**config.mk**
```make
export PLATFORM = ihp-sg13g2
export DESIGN_NAME = ssl_sched_flat
export DESIGN_NICKNAME = d
export VERILOG_FILES = /design/src/rtl/ssl_pkg.sv /design/src/rtl/ssl_sched_if.sv /design/src/rtl/ssl_argmax.sv /design/src/rtl/ssl_sched.sv /design/src/flat_wrapper.sv
export SDC_FILE = /design/constraint.sdc
export NUM_CORES = 1
export LEC_CHECK = 0
export BUFFER_PORTS_ARGS = -buffer_cell sg13g2_buf_2
export CAP_MARGIN = 20
export CORE_MARGIN = 22
export CORE_UTILIZATION = 60
export DETAILED_ROUTE_END_ITERATION = 12
export MAX_ROUTING_LAYER = Metal4
export PLACE_DENSITY = 0.95
export SLEW_MARGIN = 5
export SYNTH_ARGS = -nofsm -noshare
export SYNTH_HDL_FRONTEND = slang
export SYNTH_SLANG_ARGS = --single-unit
```
**constraint.sdc**
```tcl
create_clock -name clk -period 5.4 [get_ports clk]
set_clock_uncertainty 0.15 [all_clocks]
set_input_delay 0.81 -clock clk [delete_from_list [all_inputs] [get_ports clk]]
set_output_delay 0.81 -clock clk [all_outputs]
set_load 0.03 [all_outputs]
```
**src/rtl/ssl_pkg.sv**
```systemverilog
// Shared types and constants for the sound-source-localisation frame scheduler.
package ssl_pkg;

    typedef enum logic [2:0] {
        S_IDLE,
        S_CAPTURE,
        S_SWEEP,
        S_DRAIN,
        S_DONE
    } state_e;

    localparam logic [1:0] PAIR_A = 2'd0;  // mic0-mic1
    localparam logic [1:0] PAIR_B = 2'd1;  // mic0-mic2
    localparam logic [1:0] PAIR_C = 2'd2;  // mic0-mic3
    localparam int NPAIR   = 3;
    localparam int SCORE_W = 16;

    function automatic int ndata_log(input int n);
        return $clog2(n);
    endfunction

endpackage

```
**src/rtl/ssl_sched_if.sv**
```systemverilog
// Scheduler-side bundle: control, sample buffer, correlator and result handshake.
interface ssl_sched_if import ssl_pkg::*; #(
    parameter int NDATA = 128,
    parameter int SW    = SCORE_W
);
    localparam int NL = ndata_log(NDATA);

    logic                 start;
    logic                 cont;
    logic                 abort;
    logic                 wr_en;
    logic [NL-1:0]        wr_addr;
    logic [NL-1:0]        rd_addr;
    logic [NL-1:0]        lag;
    logic [1:0]           pair_sel;
    logic                 acc_en;
    logic                 acc_clr;
    logic                 acc_last;
    logic signed [SW-1:0] corr_score;
    logic                 corr_valid;
    logic                 busy;
    logic                 res_valid;
    logic                 res_ready;
    logic [NL-1:0]        dIdA;
    logic [NL-1:0]        dIdB;
    logic [NL-1:0]        dIdC;

    modport slave (
        input  start, cont, abort, corr_score, corr_valid, res_ready,
        output wr_en, wr_addr, rd_addr, lag, pair_sel, acc_en, acc_clr, acc_last,
               busy, res_valid, dIdA, dIdB, dIdC
    );

    modport master (
        output start, cont, abort, corr_score, corr_valid, res_ready,
        input  wr_en, wr_addr, rd_addr, lag, pair_sel, acc_en, acc_clr, acc_last,
               busy, res_valid, dIdA, dIdB, dIdC
    );

endinterface

```
**src/rtl/ssl_argmax.sv**
```systemverilog
// Per-pair running maximum of correlator scores; lag 0 always reloads so a new
// frame never inherits a stale best.
module ssl_argmax import ssl_pkg::*; #(
    parameter int NL = 7,
    parameter int SW = SCORE_W
) (
    input  logic                       clk,
    input  logic                       erst,
    input  logic                       corr_valid_i,
    input  logic signed [SW-1:0]       corr_score_i,
    input  logic [1:0]                 pair_d_i,
    input  logic [NL-1:0]              lag_d_i,
    output logic [NPAIR-1:0][NL-1:0]   best_lag_o
);

    logic [NPAIR-1:0][SW-1:0] score_q, score_d;
    logic [NPAIR-1:0][NL-1:0] blag_q, blag_d;

    // Strict greater-than keeps the lowest lag among equal scores.
    always_comb begin
        score_d = score_q;
        blag_d  = blag_q;
        for (int p = 0; p < NPAIR; p++) begin
            if (corr_valid_i && pair_d_i == 2'(p) &&
                (lag_d_i == '0 || corr_score_i > $signed(score_q[p]))) begin
                score_d[p] = corr_score_i;
                blag_d[p]  = lag_d_i;
            end
        end
    end

    always_ff @(posedge clk or negedge erst) begin
        if (!erst) begin
            score_q <= '0;
            blag_q  <= '0;
        end else begin
            score_q <= score_d;
            blag_q  <= blag_d;
        end
    end

    assign best_lag_o = blag_q;

endmodule

```
**src/rtl/ssl_sched.sv**
```systemverilog
// Frame scheduler: capture NDATA samples, sweep the correlator over 3 pairs x
// NDATA lags x NDATA terms, then publish the argmax lag of each pair.
module ssl_sched import ssl_pkg::*; #(
    parameter int NDATA = 128,
    parameter int SW    = SCORE_W
) (
    input  logic       clk,
    input  logic       erst,
    ssl_sched_if.slave bus
);

    localparam int                    NDATA_LOG = ndata_log(NDATA);
    localparam logic [NDATA_LOG-1:0]  LAST      = NDATA_LOG'(NDATA - 1);

    state_e                          state_q, state_d;
    logic [NDATA_LOG-1:0]            idx_q, idx_d, lag_q, lag_d;
    logic [1:0]                      pair_q, pair_d;
    logic                            drain_seen_q, drain_seen_d;
    logic [1:0]                      last_pair_q;
    logic [NDATA_LOG-1:0]            last_lag_q;
    logic [NDATA_LOG-1:0]            dA_q, dB_q, dC_q;
    logic [NPAIR-1:0][NDATA_LOG-1:0] best_lag;
    logic                            idx_end, lag_end, score_en, publish;

    assign idx_end  = (idx_q == LAST);
    assign lag_end  = (lag_q == LAST);
    assign score_en = bus.corr_valid && (state_q == S_SWEEP || state_q == S_DRAIN);
    assign publish  = (state_q == S_DRAIN) && (state_d == S_DONE);

    always_ff @(posedge clk or negedge erst) begin
        if (!erst) state_q <= S_IDLE;
        else       state_q <= state_d;
    end

    always_comb begin
        state_d = state_q;
        case (state_q)
            S_IDLE:    if (bus.start) state_d = S_CAPTURE;
            S_CAPTURE: if (idx_end) state_d = S_SWEEP;
            S_SWEEP:   if (idx_end && lag_end && pair_q == PAIR_C) state_d = S_DRAIN;
            S_DRAIN:   if (drain_seen_q) state_d = S_DONE;
            S_DONE:    if (bus.res_ready) state_d = bus.cont ? S_CAPTURE : S_IDLE;
            default:   state_d = S_IDLE;
        endcase
        if (bus.abort && state_q != S_IDLE) state_d = S_IDLE;
    end

    always_comb begin
        bus.wr_en    = 1'b0;
        bus.wr_addr  = '0;
        bus.rd_addr  = '0;
        bus.lag      = '0;
        bus.pair_sel = PAIR_A;
        bus.acc_en   = 1'b0;
        bus.acc_clr  = 1'b0;
        bus.acc_last = 1'b0;
        bus.busy     = 1'b0;
        bus.res_valid = 1'b0;
        case (state_q)
            S_CAPTURE: begin
                bus.wr_en   = 1'b1;
                bus.wr_addr = idx_q;
                bus.busy    = 1'b1;
            end
            S_SWEEP: begin
                bus.acc_en   = 1'b1;
                bus.rd_addr  = idx_q;
                bus.lag      = lag_q;
                bus.pair_sel = pair_q;
                bus.acc_clr  = (idx_q == '0);
                bus.acc_last = idx_end;
                bus.busy     = 1'b1;
            end
            S_DRAIN: bus.busy = 1'b1;
            S_DONE:  bus.res_valid = 1'b1;
            default: ;
        endcase
    end

    // Every state change restarts the counters, so each phase begins at 0.
    always_comb begin
        idx_d  = idx_q;
        lag_d  = lag_q;
        pair_d = pair_q;
        if (state_d != state_q) begin
            idx_d  = '0;
            lag_d  = '0;
            pair_d = PAIR_A;
        end else if (state_q == S_CAPTURE) begin
            idx_d = idx_q + 1'b1;
        end else if (state_q == S_SWEEP) begin
            idx_d = idx_q + 1'b1;
            if (idx_end) begin
                lag_d = lag_q + 1'b1;
                if (lag_end) pair_d = pair_q + 2'd1;
            end
        end
    end

    // The final score lands in DRAIN; one extra DRAIN cycle lets the best
    // registers settle before they are published on DONE entry.
    assign drain_seen_d = (state_q == S_DRAIN) && (state_d == S_DRAIN) && bus.corr_valid;

    always_ff @(posedge clk or negedge erst) begin
        if (!erst) begin
            idx_q        <= '0;
            lag_q        <= '0;
            pair_q       <= PAIR_A;
            drain_seen_q <= 1'b0;
            last_pair_q  <= PAIR_A;
            last_lag_q   <= '0;
            dA_q         <= '0;
            dB_q         <= '0;
            dC_q         <= '0;
        end else begin
            idx_q        <= idx_d;
            lag_q        <= lag_d;
            pair_q       <= pair_d;
            drain_seen_q <= drain_seen_d;
            if (state_q == S_SWEEP && idx_end) begin
                last_pair_q <= pair_q;
                last_lag_q  <= lag_q;
            end
            if (publish) begin
                dA_q <= best_lag[PAIR_A];
                dB_q <= best_lag[PAIR_B];
                dC_q <= best_lag[PAIR_C];
            end
        end
    end

    ssl_argmax #(.NL(NDATA_LOG), .SW(SW)) u_argmax (
        .clk          (clk),
        .erst         (erst),
        .corr_valid_i (score_en),
        .corr_score_i (bus.corr_score),
        .pair_d_i     (last_pair_q),
        .lag_d_i      (last_lag_q),
        .best_lag_o   (best_lag)
    );

    assign bus.dIdA = dA_q;
    assign bus.dIdB = dB_q;
    assign bus.dIdC = dC_q;

endmodule

```
**src/flat_wrapper.sv**
```systemverilog
// flat-port wrapper written by rule: the top's interface ports become plain ports
module ssl_sched_flat import ssl_pkg::*;
#(
    parameter int NDATA = 128,
    parameter int SW    = SCORE_W
)
  (clk, erst, bus_start, bus_cont, bus_abort, bus_corr_score, bus_corr_valid, bus_res_ready, bus_wr_en, bus_wr_addr, bus_rd_addr, bus_lag, bus_pair_sel, bus_acc_en, bus_acc_clr, bus_acc_last, bus_busy, bus_res_valid, bus_dIdA, bus_dIdB, bus_dIdC);
  ssl_sched_if #(.NDATA(NDATA), .SW(SW)) bus_i ();
  input  logic clk;
  input  logic erst;
  input wire logic [$bits(bus_i.start)-1:0] bus_start;
  input wire logic [$bits(bus_i.cont)-1:0] bus_cont;
  input wire logic [$bits(bus_i.abort)-1:0] bus_abort;
  input wire logic [$bits(bus_i.corr_score)-1:0] bus_corr_score;
  input wire logic [$bits(bus_i.corr_valid)-1:0] bus_corr_valid;
  input wire logic [$bits(bus_i.res_ready)-1:0] bus_res_ready;
  output wire logic [$bits(bus_i.wr_en)-1:0] bus_wr_en;
  output wire logic [$bits(bus_i.wr_addr)-1:0] bus_wr_addr;
  output wire logic [$bits(bus_i.rd_addr)-1:0] bus_rd_addr;
  output wire logic [$bits(bus_i.lag)-1:0] bus_lag;
  output wire logic [$bits(bus_i.pair_sel)-1:0] bus_pair_sel;
  output wire logic [$bits(bus_i.acc_en)-1:0] bus_acc_en;
  output wire logic [$bits(bus_i.acc_clr)-1:0] bus_acc_clr;
  output wire logic [$bits(bus_i.acc_last)-1:0] bus_acc_last;
  output wire logic [$bits(bus_i.busy)-1:0] bus_busy;
  output wire logic [$bits(bus_i.res_valid)-1:0] bus_res_valid;
  output wire logic [$bits(bus_i.dIdA)-1:0] bus_dIdA;
  output wire logic [$bits(bus_i.dIdB)-1:0] bus_dIdB;
  output wire logic [$bits(bus_i.dIdC)-1:0] bus_dIdC;
  assign bus_i.start = bus_start;
  assign bus_i.cont = bus_cont;
  assign bus_i.abort = bus_abort;
  assign bus_i.corr_score = bus_corr_score;
  assign bus_i.corr_valid = bus_corr_valid;
  assign bus_i.res_ready = bus_res_ready;
  assign bus_wr_en = bus_i.wr_en;
  assign bus_wr_addr = bus_i.wr_addr;
  assign bus_rd_addr = bus_i.rd_addr;
  assign bus_lag = bus_i.lag;
  assign bus_pair_sel = bus_i.pair_sel;
  assign bus_acc_en = bus_i.acc_en;
  assign bus_acc_clr = bus_i.acc_clr;
  assign bus_acc_last = bus_i.acc_last;
  assign bus_busy = bus_i.busy;
  assign bus_res_valid = bus_i.res_valid;
  assign bus_dIdA = bus_i.dIdA;
  assign bus_dIdB = bus_i.dIdB;
  assign bus_dIdC = bus_i.dIdC;
  ssl_sched #(.NDATA(NDATA), .SW(SW)) u_core (.clk(clk), .erst(erst), .bus(bus_i));
endmodule
```
[Word-level counts from Yosys, hierarchy flattened]
Index checks and enable logic that the tools add are counted.
Operators by class
  $add $sub $neg: 3
  order comparisons: 3
  eq/ne operators: 13
  multiplexer cells: 30
  reductions and logical operators: 30
Operators by type and width (count)
  two-way mux 7 bit: 10
  > comparator 16 bit: 3
  two-way mux 3 bit: 6
  case mux 3 bit (5 select lines): 1
  adder 7 x 1 -> 7 bit, second input constant: 2
  == test 7 bit, second input constant: 2
  logical AND 1 bit: 14
  zero test 7 bit: 2
  two-way mux 2 bit: 6
  == test 3 x 2 -> 1 bit, second input constant: 3
  two-way mux 1 bit: 7
  == test 3 bit, second input constant: 2
  nonzero test 2 bit: 3
  nonzero test 3 bit: 2
  == test 2 bit, second input constant: 2
  logical OR 1 bit: 4
  AND reduction 4 bit: 1
  == test 3 x 1 -> 1 bit, second input constant: 1
  zero test 3 bit: 1
  != test 3 bit: 1
  AND reduction 3 bit: 1
  OR reduction 3 bit: 1
  adder 2 x 1 -> 2 bit, second input constant: 1
  == test 2 x 1 -> 1 bit, second input constant: 1
  other kinds (2): 2
Word-level totals
  register bits: 119
  bits of input ports: 23
  output and inout port bits: 50
  logic and storage cells: 95

[Logic depth before layout (Yosys ltp)]
Gate-level depths: netlist (run 1).
  depth after elaboration: 9
  mapped depth: 10
  gate-level depth less buffers: 7

[Cells and area by module]
Synthesis (run 1) repeated with hierarchy kept, for this count alone.
Second synthesis, totals
  cell total of the unflattened synthesis: 843
  area, all modules: 14046.3 sq um
By module, submodules not included
  ssl_argmax: times used 1, cells an instance 615, area each 9523.0 sq um, seq. area each 3380.2 sq um
  ssl_sched: times used 1, cells an instance 228, area each 4523.2 sq um, seq. area each 2449.4 sq um

[Worst setup path after synthesis (run 1)]
No wires, ideal clock.
  path type: input-to-reg
  from: input bus_corr_score[13]
  to: register u_core.u_argmax.score_q[5] (netlist name)
  setup time: 0.122 ns
  arrival time: 1.989 ns
  required time: 5.128 ns
  setup slack: 3.139 ns
  cell stages on the path: 10
  buffers on the path: 3
  path through: buf_16 xnor2_1 nand4_1 nor4_2 and2_1 a221oi_1 o21ai_1 buf_8 buf_16 mux2_1
On the way
  longest elaborated chain between the ends: 3
RTL lines
  start: declaration: line flat_wrapper.sv:14  | input wire logic [$bits(bus_i.corr_score)-1:0] bus_corr_score;
  > comparator 16 bit: line ssl_argmax.sv:25  | (lag_d_i == '0 || corr_score_i > $signed(score_q[p]))) begin
  logical OR 1 bit: line ssl_argmax.sv:25
  logical AND 1 bit: line ssl_argmax.sv:24  | if (corr_valid_i && pair_d_i == 2'(p) &&
  end signal: assignment: line ssl_argmax.sv:37  | score_q <= score_d;
  end: declaration: line ssl_argmax.sv:16  | logic [NPAIR-1:0][SW-1:0] score_q, score_d;
No other way between the ends.
A chain may end at the register's enable or synchronous reset.

[Worst setup path after layout (run 1)]
  from: input bus_corr_score[5]
  to: register u_core.u_argmax.score_q[14] (netlist name)
Same word-level chain as after synthesis.

==> summary.md, run 1 <==
| Metric | Value |
|---|---|
| Fmax | 0.369 GHz |
| Top Ports | 73 |
| GP Congestion | 0.696 |
| Max-fanout violation count | 1 |
| Rows | 38 |
| Final ANT Viol Nets | 0 |
| Htree depth | 5 |
| Clock-pin slew on the worst setup and hold paths | 0.02 ns |
| TNS Setup | 0 ns |
| Via count | 6178 |
| Max-capacitance violation count | 0 |
| CTS tree | built |
| Max-slew violation count | 0 |
| Total die area | 36300 um^2 |
| Largest net degree at the start of global routing | 17 |
| Post-DP HPWL | 18000 um |
| Finish-stage setup viols | 0 |
| Syn Area/Cell | 17.1 um^2 |
| Clock latency at the later pin of the worst-skew pair | 0.36 ns |
| Synth Instances | 755 |
| CP cell instances | buf_2 -> buf_1 -> inv_1 -> a221oi_1 -> nand4_1 -> nand4_1 -> a221oi_1 -> o21ai_1 -> buf_1 -> mux2_1 |
| Maximum vdd drop | 1.44 mV |
| Yosys cell types | 36 |
| Area growth syn-to-layout | 15.0% |
| Yosys top cell by area | dfrbpq_1 |
| RR Startpoint | u_core.state_q[2]$_DFF_PN0_ |
| DR iter-0 viols | 528 |
| Sequential area share after synthesis | 0.452 |
| Worst Hold Class | flip-flop to flip-flop |
| Crit Path Category | input port to flip-flop |
| P_leak | 508 nW |
| Gr ovfl total | 0 |
| CTS max path bufs | 3 |
| Final critical-path required period | 2.71 ns |
| CP endpoint | u_core.u_argmax.score_q[14]$_DFFE_PN0P_ |
| Residual DRC | 0 |
| Final Cycle Share | 0.502 |
| Die H | 191 um |
| # Taps | 0 |
| Initial DRT Pass Iterations | 5 |
| Drt total wl | 27000 um |
| Number of buffers created by CTS | 49 |
| Fill cells | 883 |
| Startpoint type of the worst setup path | input port |
| Power density cells | 179 nW/um^2 |
| Unrepaired setup endpoints after global routing | no |
| NumNets Final | 915 |
| DR vias/cell | 6.87 |
| Number of global-route vias before repair | 6009 |
| Total track usage | 0.139 |
| Worst-Margin Slew | 0.748 ns |
| Antenna violations before repair | 0 |
| Initial Util | 0.614 |
| Critical Path RT | 5.49 ns |
| # hold bufs at CTS | 0 |
| CTS Sinks | 119 |
| CORE AREA | 21000 um^2 |
| Synth Register Bits | 119 |
| Die Wd | 191 um |
| Net Count, Synth | 778 |
| Post-CTS sizing | 0 |
| Status | finished, violations left |
| Top cell type's share of synthesized area | 0.452 |
| First-pass GRT wire length | 42100 um |
| Post-CTS setup buffer count | 0 |
| Max-Slew Margin vs Limit | 0.702 |
| Netlist Area Pre-Place | 12900 um^2 |
| Failing checks | max-fanout violations |
| Port-buffer cells | 72 |
| Flop-to-flop setup slack | 3.03 ns |
| FF-to-FF path depth | 8 |
| Critical R2R Capture | u_core.u_argmax.score_q[14]$_DFFE_PN0P_ |
| CP max-delay cell | o21ai_1 |
| Max incr delay on CP | 0.47 ns |
| Share of cells above drive strength 1 | 0.143 |
| CP Capture Type | flip-flop |
| Critical path launch point | bus_corr_score[5] |
| CTS root buf | buf_8 |
| Critical Path Fanout Max | 8 |
| Wirelength per Cell | 30.0 um |
| Synth warn | 1 |
| Top post-synthesis cells by area | dfrbpq_1, mux2_1, nand3_1 |
| ANT cells | 0 |
| Fin util | 0.706 |
| WP data arrival | 2.80 ns |
| Final-report hold violation count | 0 |
kinds of logic (layout without fill, tap and decap cells):
logic type             after synthesis  in the layout  share of synthesized area
AND/OR/NAND/NOR                    365            365                      0.258
XOR/XNOR                            35             35                     0.0394
flip-flops                         119            119                      0.452
buffers and inverters               87            231                     0.0737
AO/OA/AOI/OAI                       54             54                     0.0437
multiplexers                        95             95                      0.134
per-layer routing:
metal,routed length (um),GRT usage
Metal3,11100,0.138
Metal2,14100,0.272
Metal5,0,-
Metal4,1810,0.00655
worst min-delay path by stage:
| stage | startpoint | end | slack (ns) | cells after the start |
|---|---|---|---|---|
| 2_1_floorplan | u_core.u_argmax.score_q[31]$_DFFE_PN0P_ | u_core.u_argmax.score_q[31]$_DFFE_PN0P_ | 0.13 | 2 |
| 3_3_place_gp | u_core.u_argmax.score_q[31]$_DFFE_PN0P_ | u_core.u_argmax.score_q[31]$_DFFE_PN0P_ | 0.15 | 2 |
| 3_5_place_dp | u_core.u_argmax.best_lag_o[6]$_DFFE_PN0P_ | u_core.bus.dIdA[6]$_DFFE_PN0P_ | 0.16 | 1 |
| 4_1_cts | u_core.bus.dIdB[5]$_DFFE_PN0P_ | u_core.bus.dIdB[5]$_DFFE_PN0P_ | 0.17 | 1 |
| 5_1_grt | u_core.bus.dIdC[4]$_DFFE_PN0P_ | u_core.bus.dIdC[4]$_DFFE_PN0P_ | 0.17 | 1 |
| 6_report | u_core.bus.dIdB[5]$_DFFE_PN0P_ | u_core.bus.dIdB[5]$_DFFE_PN0P_ | 0.16 | 1 |
Yosys cell counts:
master / instances
nand2_1: 73
nor3_1: 11
a22oi_1: 6
and2_1: 34
and3_1: 4
and4_1: 3
nor4_2: 2
and2_2: 1
xor2_1: 13
dfrbpq_1: 119
or4_1: 3
nand2b_2: 1
nor2_1: 33
nand4_1: 41
nand2_2: 1
buf_2: 16
buf_16: 4
nor2b_1: 14
inv_1: 29
a21oi_1: 10
nand2b_1: 46
a221oi_1: 11
buf_1: 23
mux2_1: 95
or2_1: 23
nor2_2: 1
nand3b_1: 4
buf_8: 9
buf_4: 6
xnor2_1: 22
a21o_1: 1
or3_1: 3
nand3_1: 60
o21ai_1: 26
nor4_1: 5
nor3_2: 2
layout make-up:
class                           instances  area (um^2)  area share
Clock buffer                           49         1500       0.101
Clock inverter                          9         49.0     0.00330
Inverter                               29          158      0.0106
Multi-Input combinational cell        549         6120       0.413
Sequential cell                       119         5830       0.393
Timing Repair Buffer                  144         1180      0.0792
sequential cells by signal, indices dropped and copies added (netlist names):
name	cells
u_core.bus.dIdA	7
u_core.bus.dIdB	7
u_core.bus.dIdC	7
u_core.drain_seen_q	1
u_core.idx_q	7
u_core.lag_q	7
u_core.last_lag_q	7
u_core.last_pair_q	2
u_core.pair_q	2
u_core.state_q	3
u_core.u_argmax.best_lag_o	21
u_core.u_argmax.score_q	48
report_power, final:
group | internal, W | switching [W]
combinational | 0.0000674 | 0.000111
clock | 0.000881 | 0.000356
sequential | 0.00122 | 0.0000181
total | 0.00217 | 0.000485
per-stage QoR:
stage | instance area (um^2) | worst slack (ns) | instances | hold WS (ns) | total power, W
after CTS | 14800 | 2.76 | 899 | 0.166 | 0.00266
after detailed placement | 13300 | 2.42 | 841 | 0.157 | 0.00142
final | 14800 | 2.69 | 899 | 0.162 | 0.00266
after global routing | 14800 | 2.57 | 899 | 0.172 | 0.00272
after global placement | 13300 | 2.52 | 841 | 0.152 | 0.00142
after floorplan | 12900 | 3.14 | 755 | 0.127 | 0.00138
layout by cell type (no fill, tap or decap), types with 14 or more instances in the layout:
master | synthesis | final
dfrbpq_1 | 119 | 119
mux2_1 | 95 | 95
nand2_1 | 73 | 73
buf_2 | 16 | 72
buf_1 | 23 | 72
nand3_1 | 60 | 60
nand2b_1 | 46 | 46
nand4_1 | 41 | 41
inv_1 | 29 | 38
and2_1 | 34 | 34
nor2_1 | 33 | 33
buf_8 | 9 | 33
o21ai_1 | 26 | 26
or2_1 | 23 | 23
xnor2_1 | 22 | 22
buf_16 | 4 | 16
nor2b_1 | 14 | 14
worst max-delay path, delay by kind of cell:
family          cells  cell delay [ns]
compound gates      3             0.82
buf+inv             4             0.66
simple gates        2             0.27
mux                 1             0.22
Note: power is estimated with default switching activity, not from simulation.
==> run 2: changes to the inputs <==
clock period = 2.5 ns   (was 5.4 ns; I/O delays follow)
==> run 2 against run 1 <==
- largest cell class unchanged
- wire length increased by 8.8%
- via count increased by 6.1%
- highest routed layer unchanged
- the flow still finishes with violations (max-fanout violations)
- register-to-register slack got worse by 2.5 ns
==> summary.md, run 2 (synthesis gave the netlist of run 1 again) <==
| Metric | Value |
|---|---|
| CP Capture Type | output pin |
| Top Ports | 73 (unchanged) |
| Commonest non-fill, non-tap cells in the layout | dfrbpq_1, mux2_1, buf_1, buf_2, nand2_1 |
| Register Area | 5830 um^2 (unchanged) |
| DR vias/cell | 7.17 (+4.4%) |
| DR iter-0 viols | 543 (+2.8%) |
| Final ANT Viol Nets | 0 (unchanged) |
| CP max-delay cell | nor3_1 |
| TNS Setup | 0 ns (unchanged) |
| Residual DRC | 0 (unchanged) |
| Fmax | 0.476 GHz |
| CORE AREA | 21000 um^2 (unchanged) |
| RR Startpoint | u_core.state_q[2]$_DFF_PN0_ |
| Number of global-route vias before repair | 6424 (+6.9%) |
| # hold bufs at CTS | 0 (unchanged) |
| Finish-stage setup viols | 0 (unchanged) |
| Power density cells | 386 nW/um^2 (+120%) |
| Largest delay contributor family on the critical path | simple AND/OR/NAND/NOR gates |
| CTS tree | built |
| Port-buffer cells | 72 (unchanged) |
| Gr ovfl total | 0 (unchanged) |
| Max incr delay on CP | 0.36 ns (-0.11 ns) |
| Worst-Margin Slew | 0.438 ns (-0.310 ns) |
| FF-to-FF path depth | 8 (unchanged) |
| Post-DP HPWL | 18300 um (+1.2%) |
| ANT cells | 0 (unchanged) |
| Fin util | 0.711 (+0.00544) |
| Total power | 0.00577 W (+120%) |
| # Taps | 0 (unchanged) |
| Antenna violations before repair | 0 (unchanged) |
| Post-CTS setup buffer count | 0 (unchanged) |
| Hold_sp | bus_abort |
| Fill cells | 824 (-6.7%) |
| Multi-input gate area | 6120 um^2 (unchanged) |
| Max-capacitance violation count | 0 (unchanged) |
| Most common cell after layout, fill and taps aside | dfrbpq_1 |
| Worst Path Buf+Inv | 3 (-1) |
| Area growth syn-to-layout | 15.9% |
| Wirelength per Cell | 32.1 um (+7.0%) |
| Max-Slew Margin vs Limit | 0.825 (+0.123) |
| Critical Path Fanout Max | 8 (unchanged) |
| Number of buffers created by CTS | 49 (unchanged) |
| Largest net degree at the start of global routing | 17 (unchanged) |
| Final-report hold violation count | 0 (unchanged) |
| Share of cells above drive strength 1 | 0.144 (+0.000927) |
| Htree depth | 5 (unchanged) |
| Clock latency at the later pin of the worst-skew pair | 0.37 ns (about the same) |
| Die H | 191 um (unchanged) |
| NumNets Final | 930 (+1.6%) |
| Drt total wl | 29400 um (+8.8%) |
| Hold Path Depth | 2 (+1) |
| CP cell instances | inv_1 -> nor3_1 -> buf_1 -> nand2_1 -> nor4_1 -> buf_2 |
| Via count | 6555 (+6.1%) |
| CTS root buf | buf_8 |
| WP data arrival | 1.58 ns (-1.22 ns) |
| Final critical-path required period | 2.10 ns |
| Maximum vdd drop | 5.38 mV (+270%) |
| P_leak | 512 nW (+0.77%) |
| Post-CTS sizing | 0 (unchanged) |
| Final Cycle Share | 0.841 |
| Die Wd | 191 um (unchanged) |
| Failing checks | max-fanout violations |
| GP Congestion | 0.701 (+0.70%) |
| Total track usage | 0.150 (+0.0111) |
| Startpoint type of the worst setup path | flip-flop |
| CP Depth | 6 (-4) |
| Clock-pin slew on the worst setup and hold paths | 0.03 ns (about the same) |
| CTS Sinks | 119 (unchanged) |
| Initial Util | 0.614 (unchanged) |
| Status | finished, violations left |
| Flop-to-flop setup slack | 0.51 ns (-2.52 ns) |
| Total die area | 36300 um^2 (unchanged) |
| Critical Path RT | 1.98 ns (-3.51 ns) |
| Initial DRT Pass Iterations | 5 (unchanged) |
| WHS Endpoint | u_core.state_q[2]$_DFF_PN0_ |
| Critical R2R Capture | u_core.u_argmax.score_q[9]$_DFFE_PN0P_ |
| Max reg flops | 48 (unchanged) |
| Max-slew violation count | 0 (unchanged) |
| Crit Path Category | flip-flop to output pin |
| Rows | 38 (unchanged) |
| Max-fanout violation count | 1 (unchanged) |
| Worst Hold Class | input port to flip-flop |
| CTS max path bufs | 3 (unchanged) |
| Unrepaired setup endpoints after global routing | no |
| First-pass GRT wire length | 45400 um (+7.9%) |
| Top reg by flops | u_core.u_argmax.score_q |
-- run 2: power by group --
part	internal, W	switching [W]
registers	0.00264	0.0000370
clock network	0.00190	0.000800
logic	0.000146	0.000241
total	0.00469	0.00108
-- run 2: how the worst max path moves through the flow --
stage / start / to / slack, ns
final: u_core.state_q[1]$_DFF_PN0_ / bus_acc_clr / 0.40
after global routing: u_core.state_q[1]$_DFF_PN0_ / bus_acc_clr / 0.24
after CTS: u_core.state_q[1]$_DFF_PN0_ / bus_acc_clr / 0.39
after detailed placement: bus_corr_score[11] / u_core.u_argmax.score_q[7]$_DFFE_PN0P_ / 0.36
after global placement: bus_corr_score[10] / u_core.u_argmax.best_lag_o[16]$_DFFE_PN0P_ / 0.44
after floorplan: bus_corr_score[13] / u_core.u_argmax.score_q[5]$_DFFE_PN0P_ / 0.67
-- run 2: final cells by class --
| class | instances | share of cell area |
|---|---|---|
| inverter | 29 | 0.0106 |
| timing repair buffer | 159 | 0.0863 |
| sequential | 119 | 0.390 |
| clock buffer | 49 | 0.101 |
| clock inverter | 9 | 0.00328 |
| multi-input combinational | 549 | 0.409 |
-- run 2: metal layers --
metal	wire (um)	GRT usage	share of wire
Metal2	14200	0.282	0.48
Metal3	11500	0.145	0.39
Metal4	3670	0.0232	0.12
Metal5	0	-	0
-- run 2: stage by stage --
step	worst slack, ns	instances	hold WS (ns)	instance area, um^2
floorplan	0.674	755	0.127	12900
global placement	0.436	856	0.143	13400
detailed placement	0.364	856	0.157	13400
CTS	0.392	914	0.0218	15000
global route	0.236	914	0.0204	15000
finish	0.398	914	0.0338	15000
-- run 2: worst reg2reg max path, delay by kind of cell, from the launching register on --
kind / cells / stage delay, ns
simple gates: 4 / 0.78
compound gates: 2 / 0.24
buf+inv: 1 / 0.25
mux: 1 / 0.22
flops: 1 / 0.23
==> run 3: changes to the inputs <==
CORE_UTILIZATION = 54   (was 60)
PLACE_DENSITY = 0.9   (was 0.95)
clock period = 1.7 ns   (was 2.5 ns; I/O delays follow)
==> run 3 against run 2 <==
- the run ends with max-fanout violations, negative setup slack unresolved
- wire length up 15%
- sequential share of layout area down 3.4 points
- clock-buffer cell count unchanged
- critical path type is now flip-flop to flip-flop
- largest power group unchanged
==> summary.md, run 3 (synthesis gave the netlist of run 1 again) <==
| Metric | Value |
|---|---|
| Status | finished, violations left |
| Failing checks | max-fanout violations, negative setup slack |
| Drt total wl | 33900 um (+15%) |
| Top reg by flops | u_core.u_argmax.score_q |
| Hold WS | 0.0501 ns (+0.0163 ns) |
| Number of buffers created by CTS | 49 (unchanged) |
| NumNets Final | 1047 (+13%) |
| Critical Path Fanout Max | 5 (-3) |
| Metal4 usage | 0.0190 (-0.00418) |
| Max-capacitance violation count | 0 (unchanged) |
| CTS root buf | buf_8 |
| Clock power frac | 0.458 (-0.011) |
| Metal3 usage in global routing | 0.148 (+0.00247) |
| Final-report hold violation count | 0 (unchanged) |
| Worst-Margin Slew | 0.272 ns (-0.167 ns) |
| Post-DP HPWL | 19600 um (+7.2%) |
| # Taps | 0 (unchanged) |
| Initial DRT Pass Iterations | 5 (unchanged) |
| Finish-stage setup viols | 62 (+62) |
| Htree depth | 5 (unchanged) |
| Cells after DPL | 934 (+9.1%) |
| Initial Util | 0.554 (-0.0597) |
| Startpoint type of the worst setup path | flip-flop |
| Fill cells | 902 (+9.5%) |
| Clock-pin slew on the worst setup and hold paths | 0.03 ns (about the same) |
| Critical Path RT | 1.79 ns (-0.19 ns) |
| CP Capture Type | flip-flop |
| Total die area | 39400 um^2 (+8.5%) |
| Gr ovfl total | 0 (unchanged) |
| Power share of the combinational group | 0.086 (+0.019) |
| Final Cell Area | 16500 um^2 (+10%) |
| CTS tree | built |
| Rows | 40 (+5.3%) |
| Port-buffer cells | 72 (unchanged) |
| Post-DP Area | 14300 um^2 (+6.4%) |
| CTS Sinks | 119 (unchanged) |
| Fin util | 0.709 (-0.00216) |
| Max reg flops | 48 (unchanged) |
| Die H | 199 um (+4.2%) |
| Total power | 0.00869 W (+51%) |
| Wirelength per Cell | 32.9 um (+2.3%) |
| ANT cells | 0 (unchanged) |
| Max-Slew Margin vs Limit | 0.892 (+0.0664) |
| Max-fanout violation count | 1 (unchanged) |
| Final critical-path required period | 1.85 ns |
| Max-slew violation count | 0 (unchanged) |
| Final Cycle Share | 1.09 |
| Worst Hold Class | input port to flip-flop |
| Most common cell after layout, fill and taps aside | buf_1 |
| Top Ports | 73 (unchanged) |
| Die Wd | 199 um (+4.2%) |
| Antenna violations before repair | 0 (unchanged) |
| Total track usage | 0.150 (+0.000249) |
| Area growth syn-to-layout | 28.0% |
| Fmax | 0.540 GHz |
| Busiest layer in global routing | Metal2 |
| Internal | 0.00704 W (+50%) |
| Crit Path Category | flip-flop to flip-flop |
| Residual DRC | 0 (unchanged) |
| DR vias/cell | 7.07 (-1.4%) |
| Clock latency at the later pin of the worst-skew pair | 0.38 ns (about the same) |
| Final ANT Viol Nets | 0 (unchanged) |
| P_sw | 0.00165 W (+53%) |
| Commonest non-fill, non-tap cells in the layout | buf_1, mux2_1, buf_2, dfrbpq_1, nand2_1 |
| Via count | 7291 (+11%) |
| Finished Layout Cells | 1031 (+13%) |
| Flop pwr share | 0.456 (-0.008) |
| Unrepaired setup endpoints after global routing | yes |
| CTS max path bufs | 3 (unchanged) |
| GP Congestion | 0.681 (-2.9%) |
| Switching share of total power | 0.190 (+0.00301) |
| Share of cells above drive strength 1 | 0.221 (+0.0767) |
| P_leak | 590 nW (+15%) |
| Number of global-route vias before repair | 6909 (+7.5%) |
| Maximum vdd drop | 13.4 mV (+150%) |
| GR Util Metal2 | 0.284 (+0.00177) |
| Largest net degree at the start of global routing | 17 (unchanged) |
| First-pass GRT wire length | 48700 um (+7.2%) |
| CORE AREA | 23300 um^2 (+11%) |
| Setup ws final | -0.153 ns (-0.551 ns) |
| Power density cells | 526 nW/um^2 (+36%) |
| DR iter-0 viols | 625 (+15%) |
| WP data arrival | 1.94 ns (+0.36 ns) |
-- run 3: cell types whose count changed in the layout (fill, tap and decap cells not counted), moves of 3 or more --
cell           change
buf_1             +57
dfrbpq_1          -27
dfrbpq_2          +27
buf_8             +18
buf_2             +17
buf_4             +14
dlygate4sd3_1     +10
nor2_1             -4
nor2_2             +4
nor4_1             -4
nor4_2             +4
nand2b_1           -3
nand2b_2           +3
-- run 3: power groups by stage --
stage / Sequential (W) / Combinational [W] / Clock (W)
floorplan: 0.00394 / 0.000449 / 0
global placement: 0.00397 / 0.000599 / 0
detailed placement: 0.00397 / 0.000615 / 0
CTS: 0.00395 / 0.000651 / 0.00395
global route: 0.00396 / 0.000811 / 0.00411
finish: 0.00396 / 0.000751 / 0.00398
-- run 3: per-stage QoR --
step,TNS [ns],worst slack [ns]
2_1_floorplan,0,0.0431
4_1_cts,-0.0503,-0.0140
3_5_place_dp,-3.28,-0.102
3_3_place_gp,-1.17,-0.0513
5_1_grt,-8.89,-0.210
6_report,-4.10,-0.153
-- run 3: cell type report --
class                           count  area (um^2)  area share
Clock buffer                       49         1500      0.0911
Clock inverter                      9         49.0     0.00297
Inverter                           29          165      0.0100
Multi-Input combinational cell    549         6220       0.377
Sequential cell                   119         5880       0.356
Timing Repair Buffer              276         2690       0.163
-- run 3: metal layers --
metal | wire, um | up-vias
Metal5 | 0 | -
Metal4 | 4660 | 0
Metal3 | 13000 | 647
Metal2 | 16200 | 3394
Metal1 | - | 3250
-- run 3: worst paths after layout --
check | from | endpoint | slack, ns | cells past startpoint
max | u_core.u_argmax.score_q[42]$_DFFE_PN0P_ | u_core.u_argmax.score_q[36]$_DFFE_PN0P_ | -0.15 | 9
min | bus_corr_score[6] | u_core.u_argmax.score_q[38]$_DFFE_PN0P_ | 0.05 | 3
max reg2reg | u_core.u_argmax.score_q[42]$_DFFE_PN0P_ | u_core.u_argmax.score_q[36]$_DFFE_PN0P_ | -0.15 | 9
min reg2reg | u_core.bus.dIdA[5]$_DFFE_PN0P_ | u_core.bus.dIdA[5]$_DFFE_PN0P_ | 0.16 | 1
max in group asynchronous | erst | u_core.u_argmax.score_q[11]$_DFFE_PN0P_ | 0.87 | 3
min in group asynchronous | erst | u_core.u_argmax.best_lag_o[3]$_DFFE_PN0P_ | 0.11 | 2
-- run 3: worst max-delay path: stages (launching register included) --
cell      delay [ns]
dfrbpq_2        0.19
nor2b_2         0.09
a221oi_1        0.15
nand4_1         0.24
or4_1           0.26
o21ai_1         0.17
nor3_2          0.11
buf_8           0.11
buf_8           0.08
mux2_1          0.17
-- run 3: timing repair --
item,CTS,global route
pin swaps,10,33
endpoints found under the setup margin,57,106
hold buffers,9,1
resized for setup,18,65
setup buffers,10,19
hold endpoints to repair,10,1
